File: src/rtl/stream_mux_rr.sv
// CH-input stream multiplexer with packet-level arbitration (round-robin or
// external select) and a registered, channel-tagged output stream.
module stream_mux_rr #(
   parameter int N    = 16,
   parameter int CH   = 4,
   parameter int MODE = 0,
   localparam int CW  = ($clog2(CH) > 0) ? $clog2(CH) : 1
) (
   input  logic              clk_i,
   input  logic              reset_i,
   input  logic [CW-1:0]     sel_i,
   input  logic [CH-1:0]     in_valid_i,
   output logic [CH-1:0]     in_ready_o,
   input  logic [CH*N-1:0]   in_data_i,
   input  logic [CH-1:0]     in_last_i,
   output logic              out_valid_o,
   input  logic              out_ready_i,
   output logic [N-1:0]      out_data_o,
   output logic              out_last_o,
   output logic [CW-1:0]     out_ch_o,
   output logic              busy_o
);

   // state  | meaning
   // IDLE   | no packet in progress, arbitrate among valid channels
   // LOCKED | grant held on lock_ch until its last beat is accepted
   typedef enum logic {ST_IDLE, ST_LOCKED} state_t;

   state_t          state_q, state_d;
   logic [CW-1:0]   ptr_q, ptr_d;
   logic [CW-1:0]   lock_ch_q, lock_ch_d;
   logic            out_valid_q, out_valid_d;
   logic [N-1:0]    out_data_q, out_data_d;
   logic            out_last_q, out_last_d;
   logic [CW-1:0]   out_ch_q, out_ch_d;

   logic            gnt_valid;
   logic [CW-1:0]   gnt;
   logic [CW-1:0]   gnt_inc;
   logic [N-1:0]    gnt_data;
   logic            gnt_last;
   logic            gnt_in_valid;
   logic            space;
   logic            accept;
   int              idx;

   always_comb begin
      gnt_valid = 1'b0;
      gnt       = '0;
      idx       = 0;
      if (state_q == ST_LOCKED) begin
         gnt_valid = 1'b1;
         gnt       = lock_ch_q;
      end else if (MODE == 0) begin
         // search ptr, ptr+1, ... wrapping; first valid channel wins
         for (int k = 0; k < CH; k++) begin
            idx = int'(ptr_q) + k;
            if (idx >= CH) idx = idx - CH;
            for (int i = 0; i < CH; i++) begin
               if (!gnt_valid && idx == i && in_valid_i[i]) begin
                  gnt_valid = 1'b1;
                  gnt       = CW'(i);
               end
            end
         end
      end else begin
         for (int i = 0; i < CH; i++) begin
            if (sel_i == CW'(i) && in_valid_i[i]) begin
               gnt_valid = 1'b1;
               gnt       = CW'(i);
            end
         end
      end
   end

   always_comb begin
      gnt_data     = '0;
      gnt_last     = 1'b0;
      gnt_in_valid = 1'b0;
      for (int i = 0; i < CH; i++) begin
         if (gnt == CW'(i)) begin
            gnt_data     = in_data_i[i*N +: N];
            gnt_last     = in_last_i[i];
            gnt_in_valid = in_valid_i[i];
         end
      end
   end

   assign space   = ~out_valid_q | out_ready_i;
   assign accept  = ~reset_i & gnt_valid & space & gnt_in_valid;
   assign gnt_inc = (int'(gnt) == CH - 1) ? '0 : gnt + CW'(1);

   always_comb begin
      for (int i = 0; i < CH; i++) begin
         in_ready_o[i] = ~reset_i & gnt_valid & (gnt == CW'(i)) & space;
      end
   end

   always_comb begin
      state_d     = state_q;
      ptr_d       = ptr_q;
      lock_ch_d   = lock_ch_q;
      out_valid_d = out_valid_q;
      out_data_d  = out_data_q;
      out_last_d  = out_last_q;
      out_ch_d    = out_ch_q;
      if (accept) begin
         out_valid_d = 1'b1;
         out_data_d  = gnt_data;
         out_last_d  = gnt_last;
         out_ch_d    = gnt;
      end else if (out_ready_i) begin
         out_valid_d = 1'b0;
      end
      // ptr only advances when a packet completes
      if (accept) begin
         case (state_q)
            ST_IDLE: begin
               if (gnt_last) begin
                  ptr_d = gnt_inc;
               end else begin
                  state_d   = ST_LOCKED;
                  lock_ch_d = gnt;
               end
            end
            ST_LOCKED: begin
               if (gnt_last) begin
                  state_d = ST_IDLE;
                  ptr_d   = gnt_inc;
               end
            end
            default: state_d = ST_IDLE;
         endcase
      end
   end

   always_ff @(posedge clk_i) begin
      if (reset_i) begin
         state_q     <= ST_IDLE;
         ptr_q       <= '0;
         lock_ch_q   <= '0;
         out_valid_q <= 1'b0;
         out_data_q  <= '0;
         out_last_q  <= 1'b0;
         out_ch_q    <= '0;
      end else begin
         state_q     <= state_d;
         ptr_q       <= ptr_d;
         lock_ch_q   <= lock_ch_d;
         out_valid_q <= out_valid_d;
         out_data_q  <= out_data_d;
         out_last_q  <= out_last_d;
         out_ch_q    <= out_ch_d;
      end
   end

   assign out_valid_o = out_valid_q;
   assign out_data_o  = out_data_q;
   assign out_last_o  = out_last_q;
   assign out_ch_o    = out_ch_q;
   assign busy_o      = (state_q == ST_LOCKED);

endmodule
File: config.mk
export PLATFORM = asap7
export DESIGN_NAME = stream_mux_rr
export DESIGN_NICKNAME = d
export VERILOG_FILES = /design/src/rtl/stream_mux_rr.sv
export SDC_FILE = /design/constraint.sdc
export NUM_CORES = 1
export LEC_CHECK = 0
export BUFFER_PORTS_ARGS = -buffer_cell BUFx2_ASAP7_75t_R
export CAP_MARGIN = 30
export CORE_UTILIZATION = 54
export CORNER = WC
export DETAILED_ROUTE_END_ITERATION = 12
export PLACE_DENSITY = 0.86
export SLEW_MARGIN = 5
export SYNTH_ARGS = -nofsm -noshare
export SYNTH_HDL_FRONTEND = slang
export SYNTH_SLANG_ARGS = --single-unit
File: constraint.sdc
# times in ps, capacitances in fF
create_clock -name clk_i -period 1120 [get_ports clk_i]
set_input_delay 0 -clock clk_i [delete_from_list [all_inputs] [get_ports clk_i]]
set_output_delay 0 -clock clk_i [all_outputs]
set_load 10 [all_outputs]
# Word-level counts from Yosys, hierarchy flattened
# Cells that the tools add are included.
[totals] reg_bits=25 in_bits=77 out_inout_bits=25 elab_cells=178
[classes] add_sub_neg=8 n_lt_le_gt_ge=4 eq_ne=16 mux=73 bitwise=16 reduce_logical=54
[ops] op="equality test 32 x 3 -> 1 bit, second input constant" count=8
[ops] op="2-to-1 mux 32 bit" count=8
[ops] op="equality test 32 x 2 -> 1 bit, second input constant" count=4
[ops] op="logical NOT 32 bit" count=4
[ops] op="2-to-1 mux 16 bit" count=4
[ops] op="2-to-1 mux 1 bit" count=44
[ops] op="2-to-1 mux 2 bit" count=17
[ops] op="logical AND 1 bit" count=31
[ops] op="logical NOT 1 bit" count=15
[ops] op="subtractor 3 x 3 -> 4 bit, second input constant" count=3
[ops] op="AND 1 bit" count=11
[ops] op=">= comparator 3 bit, second input constant" count=3
[ops] op="adder 2 x 2 -> 3 bit, second input constant" count=2
[ops] op="equality test 2 x 1 -> 1 bit, second input constant" count=2
[ops] op="equality test 2 bit, second input constant" count=2
[ops] op="NOT 1 bit" count=4
[ops] op="subtractor 2 x 3 -> 4 bit, second input constant" count=1
[ops] op="adder 2 x 1 -> 3 bit, second input constant" count=1
[ops] op=">= comparator 2 x 3 -> 1 bit, second input constant" count=1
[ops] op="AND reduction 3 bit" count=1
[ops] op="adder 2 x 1 -> 2 bit, second input constant" count=1
[ops] op="logical NOT 2 bit" count=1
[ops] op="AND reduction 2 bit" count=1
[ops] op="nonzero test 2 bit" count=1
[ops] op="OR 1 bit" count=1

# Depth between registers and ports, before layout
# Gate-level depths: netlist (run 1).
[logic_depth] ltp_word=89 ltp_mapped=11 mapped_depth_nobuf=8

# Worst setup path before layout (run 1)
# Ideal clock, no wire load.
[synth_path] path_kind="reg-to-reg" from="register ptr_q[1]" to="register ptr_q[1]" setup_time_ps=7.9 t_arrival_ps=521.3 required_time_ps=1112.1 setup_slack_ps=590.8 stages_incl_launch_ff=11 path_buffers=3 synth_period_minus_slack_ps=529.2 path_cell_list="DFFHQNx1 -> BUFx6f -> OA21x2 -> OR4x1 -> AND3x2 -> AOI21x1 -> BUFx2 -> XNOR2x2 -> OR3x1 -> OA211x2 -> BUFx6f"
[synth_between] elab_chain_cells=89 word_cells_on_any_way=149 classes_between="8 x add/sub; 4 x order compare; 16 x eq/ne; 66 x mux; 3 x bitwise; 52 x reduce/logical"
[synth_lines] element="from (decl)" line_no="30" text="logic [CW-1:0] ptr_q, ptr_d;"
[synth_lines] element="from (signal assigned)" line_no="148" text="ptr_q <= ptr_d;"
[synth_lines] element="subtractor 2 x 3 -> 4 bit / >= comparator 2 x 3 -> 1 bit (equally long branches)" line_no="58" text="if (idx >= CH) idx = idx - CH;"
[synth_lines] element="2-to-1 mux 32 bit" line_no="58"
[synth_lines] element="2-to-1 mux 32 bit" line_no="51" text="if (state_q == ST_LOCKED) begin"
[synth_lines] element="logical NOT 32 bit" line_no="60" text="if (!gnt_valid && idx == i && in_valid_i[i]) begin"
[synth_lines] element="logical AND 1 bit" line_no="60"
[synth_lines] element="2-to-1 mux 1 bit" line_no="60"
[synth_lines] element="2-to-1 mux 1 bit" line_no="51"
[synth_lines] element="logical NOT 1 bit" line_no="60"
[synth_lines] element="(+69 left out)"
[synth_lines] element="logical NOT 1 bit" line_no="60"
[synth_lines] element="logical AND 1 bit (2 in a row)" line_no="60"
[synth_lines] element="2-to-1 mux 2 bit" line_no="60"
[synth_lines] element="2-to-1 mux 2 bit" line_no="51"
[synth_lines] element="logical NOT 2 bit" line_no="81" text="if (gnt == CW'(i)) begin"
[synth_lines] element="2-to-1 mux 1 bit (4 in a row)" line_no="81"
[synth_lines] element="AND 1 bit" line_no="90" text="assign accept = ~reset_i & gnt_valid & space & gnt_in_valid;"
[synth_lines] element="AND reduction 2 bit (no source line)"
# Parallel ways exist; a longest one is shown, timed or not. The select of a mux whose other input is x is not followed.
# A chain may end at the register's enable or synchronous reset.

# Worst setup path after layout (run 1)
[layout_path] from="register ptr_q[1]" to="register out_last_q, in the netlist out_last_o"
[layout_between] elab_chain_cells=88 word_cells_on_any_way=144 classes_between="7 x add/sub; 4 x order compare; 15 x eq/ne; 64 x mux; 3 x bitwise; 51 x reduce/logical"
[layout_lines] element="subtractor 2 x 3 -> 4 bit / >= comparator 2 x 3 -> 1 bit (equally long branches)" line_no="58"
[layout_lines] element="2-to-1 mux 32 bit" line_no="58"
[layout_lines] element="2-to-1 mux 32 bit" line_no="51"
[layout_lines] element="logical NOT 32 bit" line_no="60"
[layout_lines] element="logical AND 1 bit" line_no="60"
[layout_lines] element="2-to-1 mux 1 bit" line_no="60"
[layout_lines] element="2-to-1 mux 1 bit" line_no="51"
[layout_lines] element="logical NOT 1 bit" line_no="60"
[layout_lines] element="(+68 left out)"
[layout_lines] element="2-to-1 mux 1 bit" line_no="51"
[layout_lines] element="logical NOT 1 bit" line_no="60"
[layout_lines] element="logical AND 1 bit (2 in a row)" line_no="60"
[layout_lines] element="2-to-1 mux 2 bit" line_no="60"
[layout_lines] element="2-to-1 mux 2 bit" line_no="51"
[layout_lines] element="logical NOT 2 bit" line_no="81"
[layout_lines] element="2-to-1 mux 1 bit (4 in a row)" line_no="81"
[layout_lines] element="AND 1 bit" line_no="90"
[layout_lines] element="to (signal assigned)" line_no="152" text="out_last_q <= out_last_d;"
[layout_lines] element="to (decl)" line_no="34" text="logic out_last_q, out_last_d;"
# Parallel ways exist; a longest one is shown, timed or not. The select of a mux whose other input is x is not followed.

==> flow_metrics.tcl, run 1 <==
set metrics [dict create \
    synth_area_um2 32.5 \
    initial_core_util_pct 55.7 \
    globalplace.congestion 0.516 \
    hpwlAfterDp_um 549 \
    p_per_area_nw_per_um2 5850 \
    finalClockSkew_ps 7.94 \
    rows 28 \
    cap_violations 0 \
    ir_drop_uv 1700 \
    avgSynthCellArea_um2 0.115 \
    grt_max_degree 39 \
    ys_async_sr_fraction_pct 0 \
    areaGrowthSynthToFinish_pct 22.4 \
    drtIter0Drc 73 \
    yosysWarnings 1 \
    cts_sinks 25 \
    fillers 316 \
    arrival_ps 838 \
    grt_pass1_wl_um 1210 \
    path_max_fanout 38 \
    postCtsSetupRepairBufs 0 \
    via_per_inst 6.76 \
    post_synth_num_cell_types 38 \
    antennaDiodeCount 0 \
    netlist.top_cell.by_area "DFFHQNx1" \
    power_mw 0.233 \
    max_freq_mhz 1290 \
    final_nets 445 \
    tightest_slew_ps 260 \
    yosysTopAreaCellShare_pct 22.4 \
    rsz0062_at_grt "false" \
    cp.required_ps 1182 \
    cp-end-kind "register" \
    synthCells 282 \
    clk_latency_ps 75 \
    postSynthNetCount 359 \
    synth_area_leaders "DFFHQNx1, AND2x2, AO21x1" \
    routedWlPerCell_um 1.74 \
    cts_buffers 3 \
    wirelength_um 737 \
    cts.reportedPaths.clkPinSlew_ps 68 \
    tritoncts "done" \
    layout-drive-gt1-share_pct 58.9 \
    fin_tns_setup_ps 0 \
    holdBufCountCts 4 \
    dieArea_um2 95.2 \
    grt_overflow 0 \
    startpoint_type "register" \
    power_leakage_nw 520 \
    numPortBuffers 99 \
    die_w_um 9.76 \
    worstHoldPathType "input pin to register" \
    grt_pass1_vias 2773 \
    ctsResizeCount 0 \
    clock_path_buffers 2 \
    crit_type "register to register" \
    drtPass1Iterations 4 \
    period_share_pct 69.3 \
    status "finished clean" \
    finalCriticalPeriod_ps 776 \
    pin_count 102 \
    drc_errors 0 \
    core_um2 58.4 \
    cts-root-buf "BUFx2" \
    hold_viol 0 \
    synth_ff_type "DFFHQNx1" \
    synth_seq_cells 25 \
    h-tree-depth 1 \
    via_count 2859 \
    setup_violations 0 \
    die_h_um 9.76 \
    seq_area_frac_synth_pct 22.4 \
    slew_headroom_pct 18.9 \
    grt_usage_pct 9.47 \
    drv_slew 0 \
    ant_nets 0 \
]
[cell type report]
type / count / area, um2 / share of cell area, %
Multi-Input combinational cell: 206 / 21.3 / 53.5
Tap cell: 56 / 1.63 / 4.10
Inverter: 28 / 1.28 / 3.22
Clock buffer: 4 / 0.656 / 1.65
Sequential cell: 25 / 7.29 / 18.3
Timing Repair Buffer: 104 / 7.65 / 19.2
[cells in the final DEF, fill, tap and decap left out, drive strengths merged]
cell / synthesis / final
AOI221: 1 / 1
AOI22: 1 / 1
OA21: 8 / 8
AO221: 1 / 1
OR3: 22 / 22
NAND2: 5 / 5
BUF: 23 / 108
AO32: 1 / 1
AND2: 55 / 55
NOR2: 18 / 18
XNOR2: 1 / 1
OA22: 1 / 1
OAI22: 1 / 1
NOR3: 1 / 1
AO22: 1 / 1
OAI21: 5 / 5
OA31: 2 / 2
OR4: 4 / 4
AND3: 6 / 6
AO31: 1 / 1
INV: 28 / 28
DFFHQN: 25 / 25
AND4: 4 / 4
AO21: 38 / 38
OA211: 19 / 19
AOI211: 3 / 3
AOI21: 2 / 2
OR5: 2 / 2
OR2: 3 / 3
[stage by stage]
| step | hold slack, ps | utilization (%) | instances | setup WS (ps) | cell area [um2] |
|---|---|---|---|---|---|
| after global placement | 52.6 | 66.3 | 414 | 364 | 38.7 |
| after floorplan | 18.8 | - | 282 | 591 | 32.5 |
| after global routing | 3.78 | 68.2 | 423 | 309 | 39.8 |
| final | 5.80 | 68.2 | 423 | 344 | 39.8 |
| after detailed placement | 53.0 | 66.3 | 414 | 360 | 38.7 |
| after CTS | 5.16 | 67.9 | 422 | 354 | 39.7 |
[where the power goes]
| group | switching, mW | internal [mW] |
|---|---|---|
| clock | 0.00650 | 0.00919 |
| sequential | 0.00674 | 0.0353 |
| combinational | 0.0941 | 0.0805 |
| total | 0.107 | 0.125 |
[per-layer routing]
metal	vias to the layer above	routed length [um]	GRT usage (%)	share of wire, %
M1	1135	-	-	-
M5	0	48	3.96	6.5
M3	216	353	19.3	48
M2	1450	261	20.4	35
M6	0	0	0	0
M4	58	73	2.11	9.9
M7	-	0	0	0
[cell usage after synthesis (2+ instances only)]
cell type,n
AND2x2,43
AO21x1,26
INVx1,26
DFFHQNx1,25
OR3x1,22
OA211x2,19
NOR2x1,18
AND2x4,12
AO21x2,12
BUFx2,11
BUFx6f,8
OA21x2,8
AND3x1,5
OAI21x1,5
AND4x1,4
NAND2x1,4
OR4x1,4
AOI211x1,3
OR2x2,3
AOI21x1,2
BUFx12f,2
BUFx3,2
OA31x2,2
OR5x1,2
[cells by family after synthesis]
group | after synthesis | synth area share, %
AND/OR/NAND/NOR | 120 | 35.4
AO/OA/AOI/OAI | 85 | 29.5
XOR/XNOR | 1 | 0.493
buffers and inverters | 51 | 12.2
flip-flops | 25 | 22.4
[critical path, cell delays in order (launching register included)]
cell and delay (ps):
DFFHQNx1 160, INVx1 66, OR3x1 65, AO21x1 35, AO32x2 125, AND2x2 78
AOI22x1 116, AND2x2 66, OA21x2 32
[state kept, by name, indices dropped and copies added, names as in the netlist]
| register | count |
|---|---|
| out_valid_o | 1 |
| ptr_q | 2 |
| out_data_o | 16 |
| out_ch_o | 2 |
| lock_ch_q | 2 |
| busy_o | 1 |
| out_last_o | 1 |
[final timing paths]
path | cells after the start | slack, ps | startpoint | endpoint
setup / recovery | 8 | 344 | ptr_q[1] | out_last_o
hold / removal | 5 | 6 | out_ready_i | out_valid_o
setup reg to reg | 8 | 344 | ptr_q[1] | out_last_o
hold reg to reg | 1 | 85 | out_ch_o[0] | out_ch_o[0]
(Power assumes the default switching activity.)
==> inputs of run 2 (changes only) <==
--- a/config.mk
+++ b/config.mk
@@ -5,12 +5,13 @@
 export SDC_FILE = /design/constraint.sdc
 export NUM_CORES = 1
 export LEC_CHECK = 0
+export ABC_AREA = 1
 export BUFFER_PORTS_ARGS = -buffer_cell BUFx2_ASAP7_75t_R
 export CAP_MARGIN = 30
-export CORE_UTILIZATION = 54
+export CORE_UTILIZATION = 47
 export CORNER = WC
 export DETAILED_ROUTE_END_ITERATION = 12
-export PLACE_DENSITY = 0.86
+export PLACE_DENSITY = 0.78
 export SLEW_MARGIN = 5
 export SYNTH_ARGS = -nofsm -noshare
 export SYNTH_HDL_FRONTEND = slang
==> constraint.sdc (replaced) <==
# times in ps, capacitances in fF
create_clock -name clk_i -period 700 [get_ports clk_i]
set_input_delay 0 -clock clk_i [delete_from_list [all_inputs] [get_ports clk_i]]
set_output_delay 0 -clock clk_i [all_outputs]
set_load 10 [all_outputs]
==> run 2 against run 1 <==
The flow now finishes with violations (hold timing, setup timing). Final cell count grew 39%. Worst hold slack got worse by 7.9 ps. Clock skew grew 6.6 ps. Largest cell class unchanged.
==> flow_metrics.tcl, run 2 <==
set metrics [dict create \
    areaGrowthSynthToFinish_pct 57.2 \
    period_share_pct 104 \
    routedWlPerCell_um 2.07 \
    dp_slack_ps 17.1 \
    power_leakage_nw 678 \
    final_nets 606 \
    drtPass1Iterations 2 \
    cts_sinks 25 \
    max_freq_mhz 1380 \
    status "finished with violations" \
    finalCriticalPeriod_ps 725 \
    dieArea_um2 115 \
    postSynthNetCount 364 \
    clk_latency_ps 85 \
    crit_type "register to register" \
    fin_tns_setup_ps -160 \
    yosysTopAreaCellShare_pct 20.5 \
    gr-usage-m2_pct 20.2 \
    drc_errors 0 \
    instances_no_fill 590 \
    rsz0062_at_grt "true" \
    avgSynthCellArea_um2 0.124 \
    ant_nets 0 \
    globalRoutem4Util_pct 4.00 \
    die_h_um 10.7 \
    ir_drop_uv 4100 \
    globalplace.congestion 0.567 \
    placed_cells 446 \
    initial_core_util_pct 49.2 \
    cap_violations 0 \
    finalClockSkew_ps 14.6 \
    wirelength_um 1220 \
    seq_area_frac_synth_pct 20.5 \
    cts_buffers 3 \
    die_w_um 10.7 \
    synthCells 287 \
    numPortBuffers 99 \
    grt_usage_pct 10.8 \
    cp.required_ps 771 \
    synth.most_common_cell "INVx1" \
    top_usage_layer "M3" \
    cp-end-kind "register" \
    setup_violations 15 \
    pin_count 102 \
    synth_seq_cells 25 \
    clock_path_buffers 2 \
    synth-compound-area-share_pct 33.5 \
    grt_max_degree 21 \
    grt_pass1_wl_um 1580 \
    arrival_ps 796 \
    m3_usage_pct 24.5 \
    grt_pass1_vias 3526 \
    rows 31 \
    largest_reg_flops 16 \
    post_synth_num_cell_types 32 \
    drtIter0Drc 58 \
    synth_area_leaders "DFFHQNx1, AOI22x1, NAND2x1" \
    tightest_slew_ps 224 \
    hpwlAfterDp_um 639 \
    cts-root-buf "BUFx2" \
    utilization_pct 77.4 \
    via_count 3863 \
    netlist.top_cell.by_area "DFFHQNx1" \
    via_per_inst 6.55 \
    startpoint_type "register" \
    h-tree-depth 1 \
    layout_common_cells "BUFx2, INVx1, NAND2x1, AOI21x1, AOI22x1" \
    ys_async_sr_fraction_pct 0 \
    fin_ws_ps -25.4 \
    path_max_fanout 9 \
    worstHoldPathType "input pin to register" \
    grt_overflow 0 \
    slew_headroom_pct 29.9 \
    synthSimpleGateAreaFrac_pct 33.3 \
    layout_commonest_cell "BUFx2" \
    yosys-top-cells-count "INVx1, NAND2x1, AOI21x1, AOI22x1, DFFHQNx1" \
    synth_area_um2 35.6 \
    yosysWarnings 1 \
    synth_comb_area_leader "compound AO/OA/AOI/OAI gates" \
    tritoncts "done" \
    hold_slack_ps -2.12 \
    layout-drive-gt1-share_pct 57.8 \
    cts.reportedPaths.clkPinSlew_ps 89 \
    yosys.area_share.adder_pct 0 \
    synth_ff_type "DFFHQNx1" \
    synth_xor_area_share_pct 0 \
    hold_viol 1 \
    core_um2 72.3 \
    drv_slew 0 \
    antennaDiodeCount 0 \
    p_per_area_nw_per_um2 11100 \
    failed_checks "hold timing, setup timing" \
]
## run 2: changes by cell type after synthesis, sizes merged, moves of 18 or more
cell	previous run	this run
AND2	55	11
AO21	38	8
INV	28	46
OA211	19	0
OR3	22	2
NAND2	5	41
AOI21	2	26
AOI22	1	26
## run 2: worst paths after layout
check                           depth (start not counted)        endpoint     startpoint  slack, ps
worst max register to register                         17   out_data_o[3]       ptr_q[1]        -25
worst min register to register                          1   out_data_o[2]  out_data_o[2]         78
worst max-delay path                                   17   out_data_o[3]       ptr_q[1]        -25
worst min-delay path                                    6  out_data_o[11]  in_data_i[27]         -2
## run 2: kinds of logic (layout without fill, tap and decap cells)
| family | Yosys count | after routing |
|---|---|---|
| buffers and inverters | 65 | 306 |
| and+or+nand+nor | 104 | 104 |
| DFF | 25 | 25 |
| AOI/OAI and AO/OA | 93 | 93 |
## run 2: final cells by class
cell class | count | area [um2]
timing repair buffer | 256 | 20.1
tap | 62 | 1.81
sequential | 25 | 7.29
clock inverter | 1 | 0.117
multi-input combinational | 197 | 24.1
clock buffer | 3 | 0.219
fill | 266 | 16.3
inverter | 46 | 2.26
## run 2: metrics by stage
stage / area [um2] / total power, mW
final: 56.0 / 0.623
after detailed placement: 43.9 / 0.471
after global placement: 43.9 / 0.467
after CTS: 52.2 / 0.539
after global routing: 56.0 / 0.640
after floorplan: 35.6 / 0.430
## run 2: worst max-delay path, stage by stage, from the launching register on
cell	delay, ps
DFFHQNx1	99
BUFx6f	38
NOR2x2	30
NAND2x2	27
OAI21x1	35
NOR3x2	39
NAND3x2	22
OAI21x1	45
NOR2x2	40
NAND2x1	30
AOI21x1	31
BUFx6f	35
NAND2x2	24
OAI22x1	27
OAI21x1	55
BUFx4f	61
OAI21x1	28
AOI21x1	38
## run 2: what timing repair did
item                                    4_1_cts  5_1_grt
gates cloned                                  0        2
hold buffers                                102       17
endpoints found under the hold margin        23       10
pin swaps                                     1       31
setup buffers                                 5       17
gates resized for setup                       7       37
endpoints found under the setup margin       11       27
## run 2: report_power, final
part           switching [mW]  total (mW)  internal, mW
combinational           0.319       0.546         0.226
sequential            0.00691      0.0608        0.0538
clock                  0.0123      0.0168       0.00445
total                   0.338       0.623         0.285
## run 2: per-layer routing
metal / routed length (um) / part of all wire, %
M7: 0 / 0
M6: 0 / 0
M5: 79 / 6.5
M4: 153 / 13
M3: 628 / 51
M2: 360 / 29
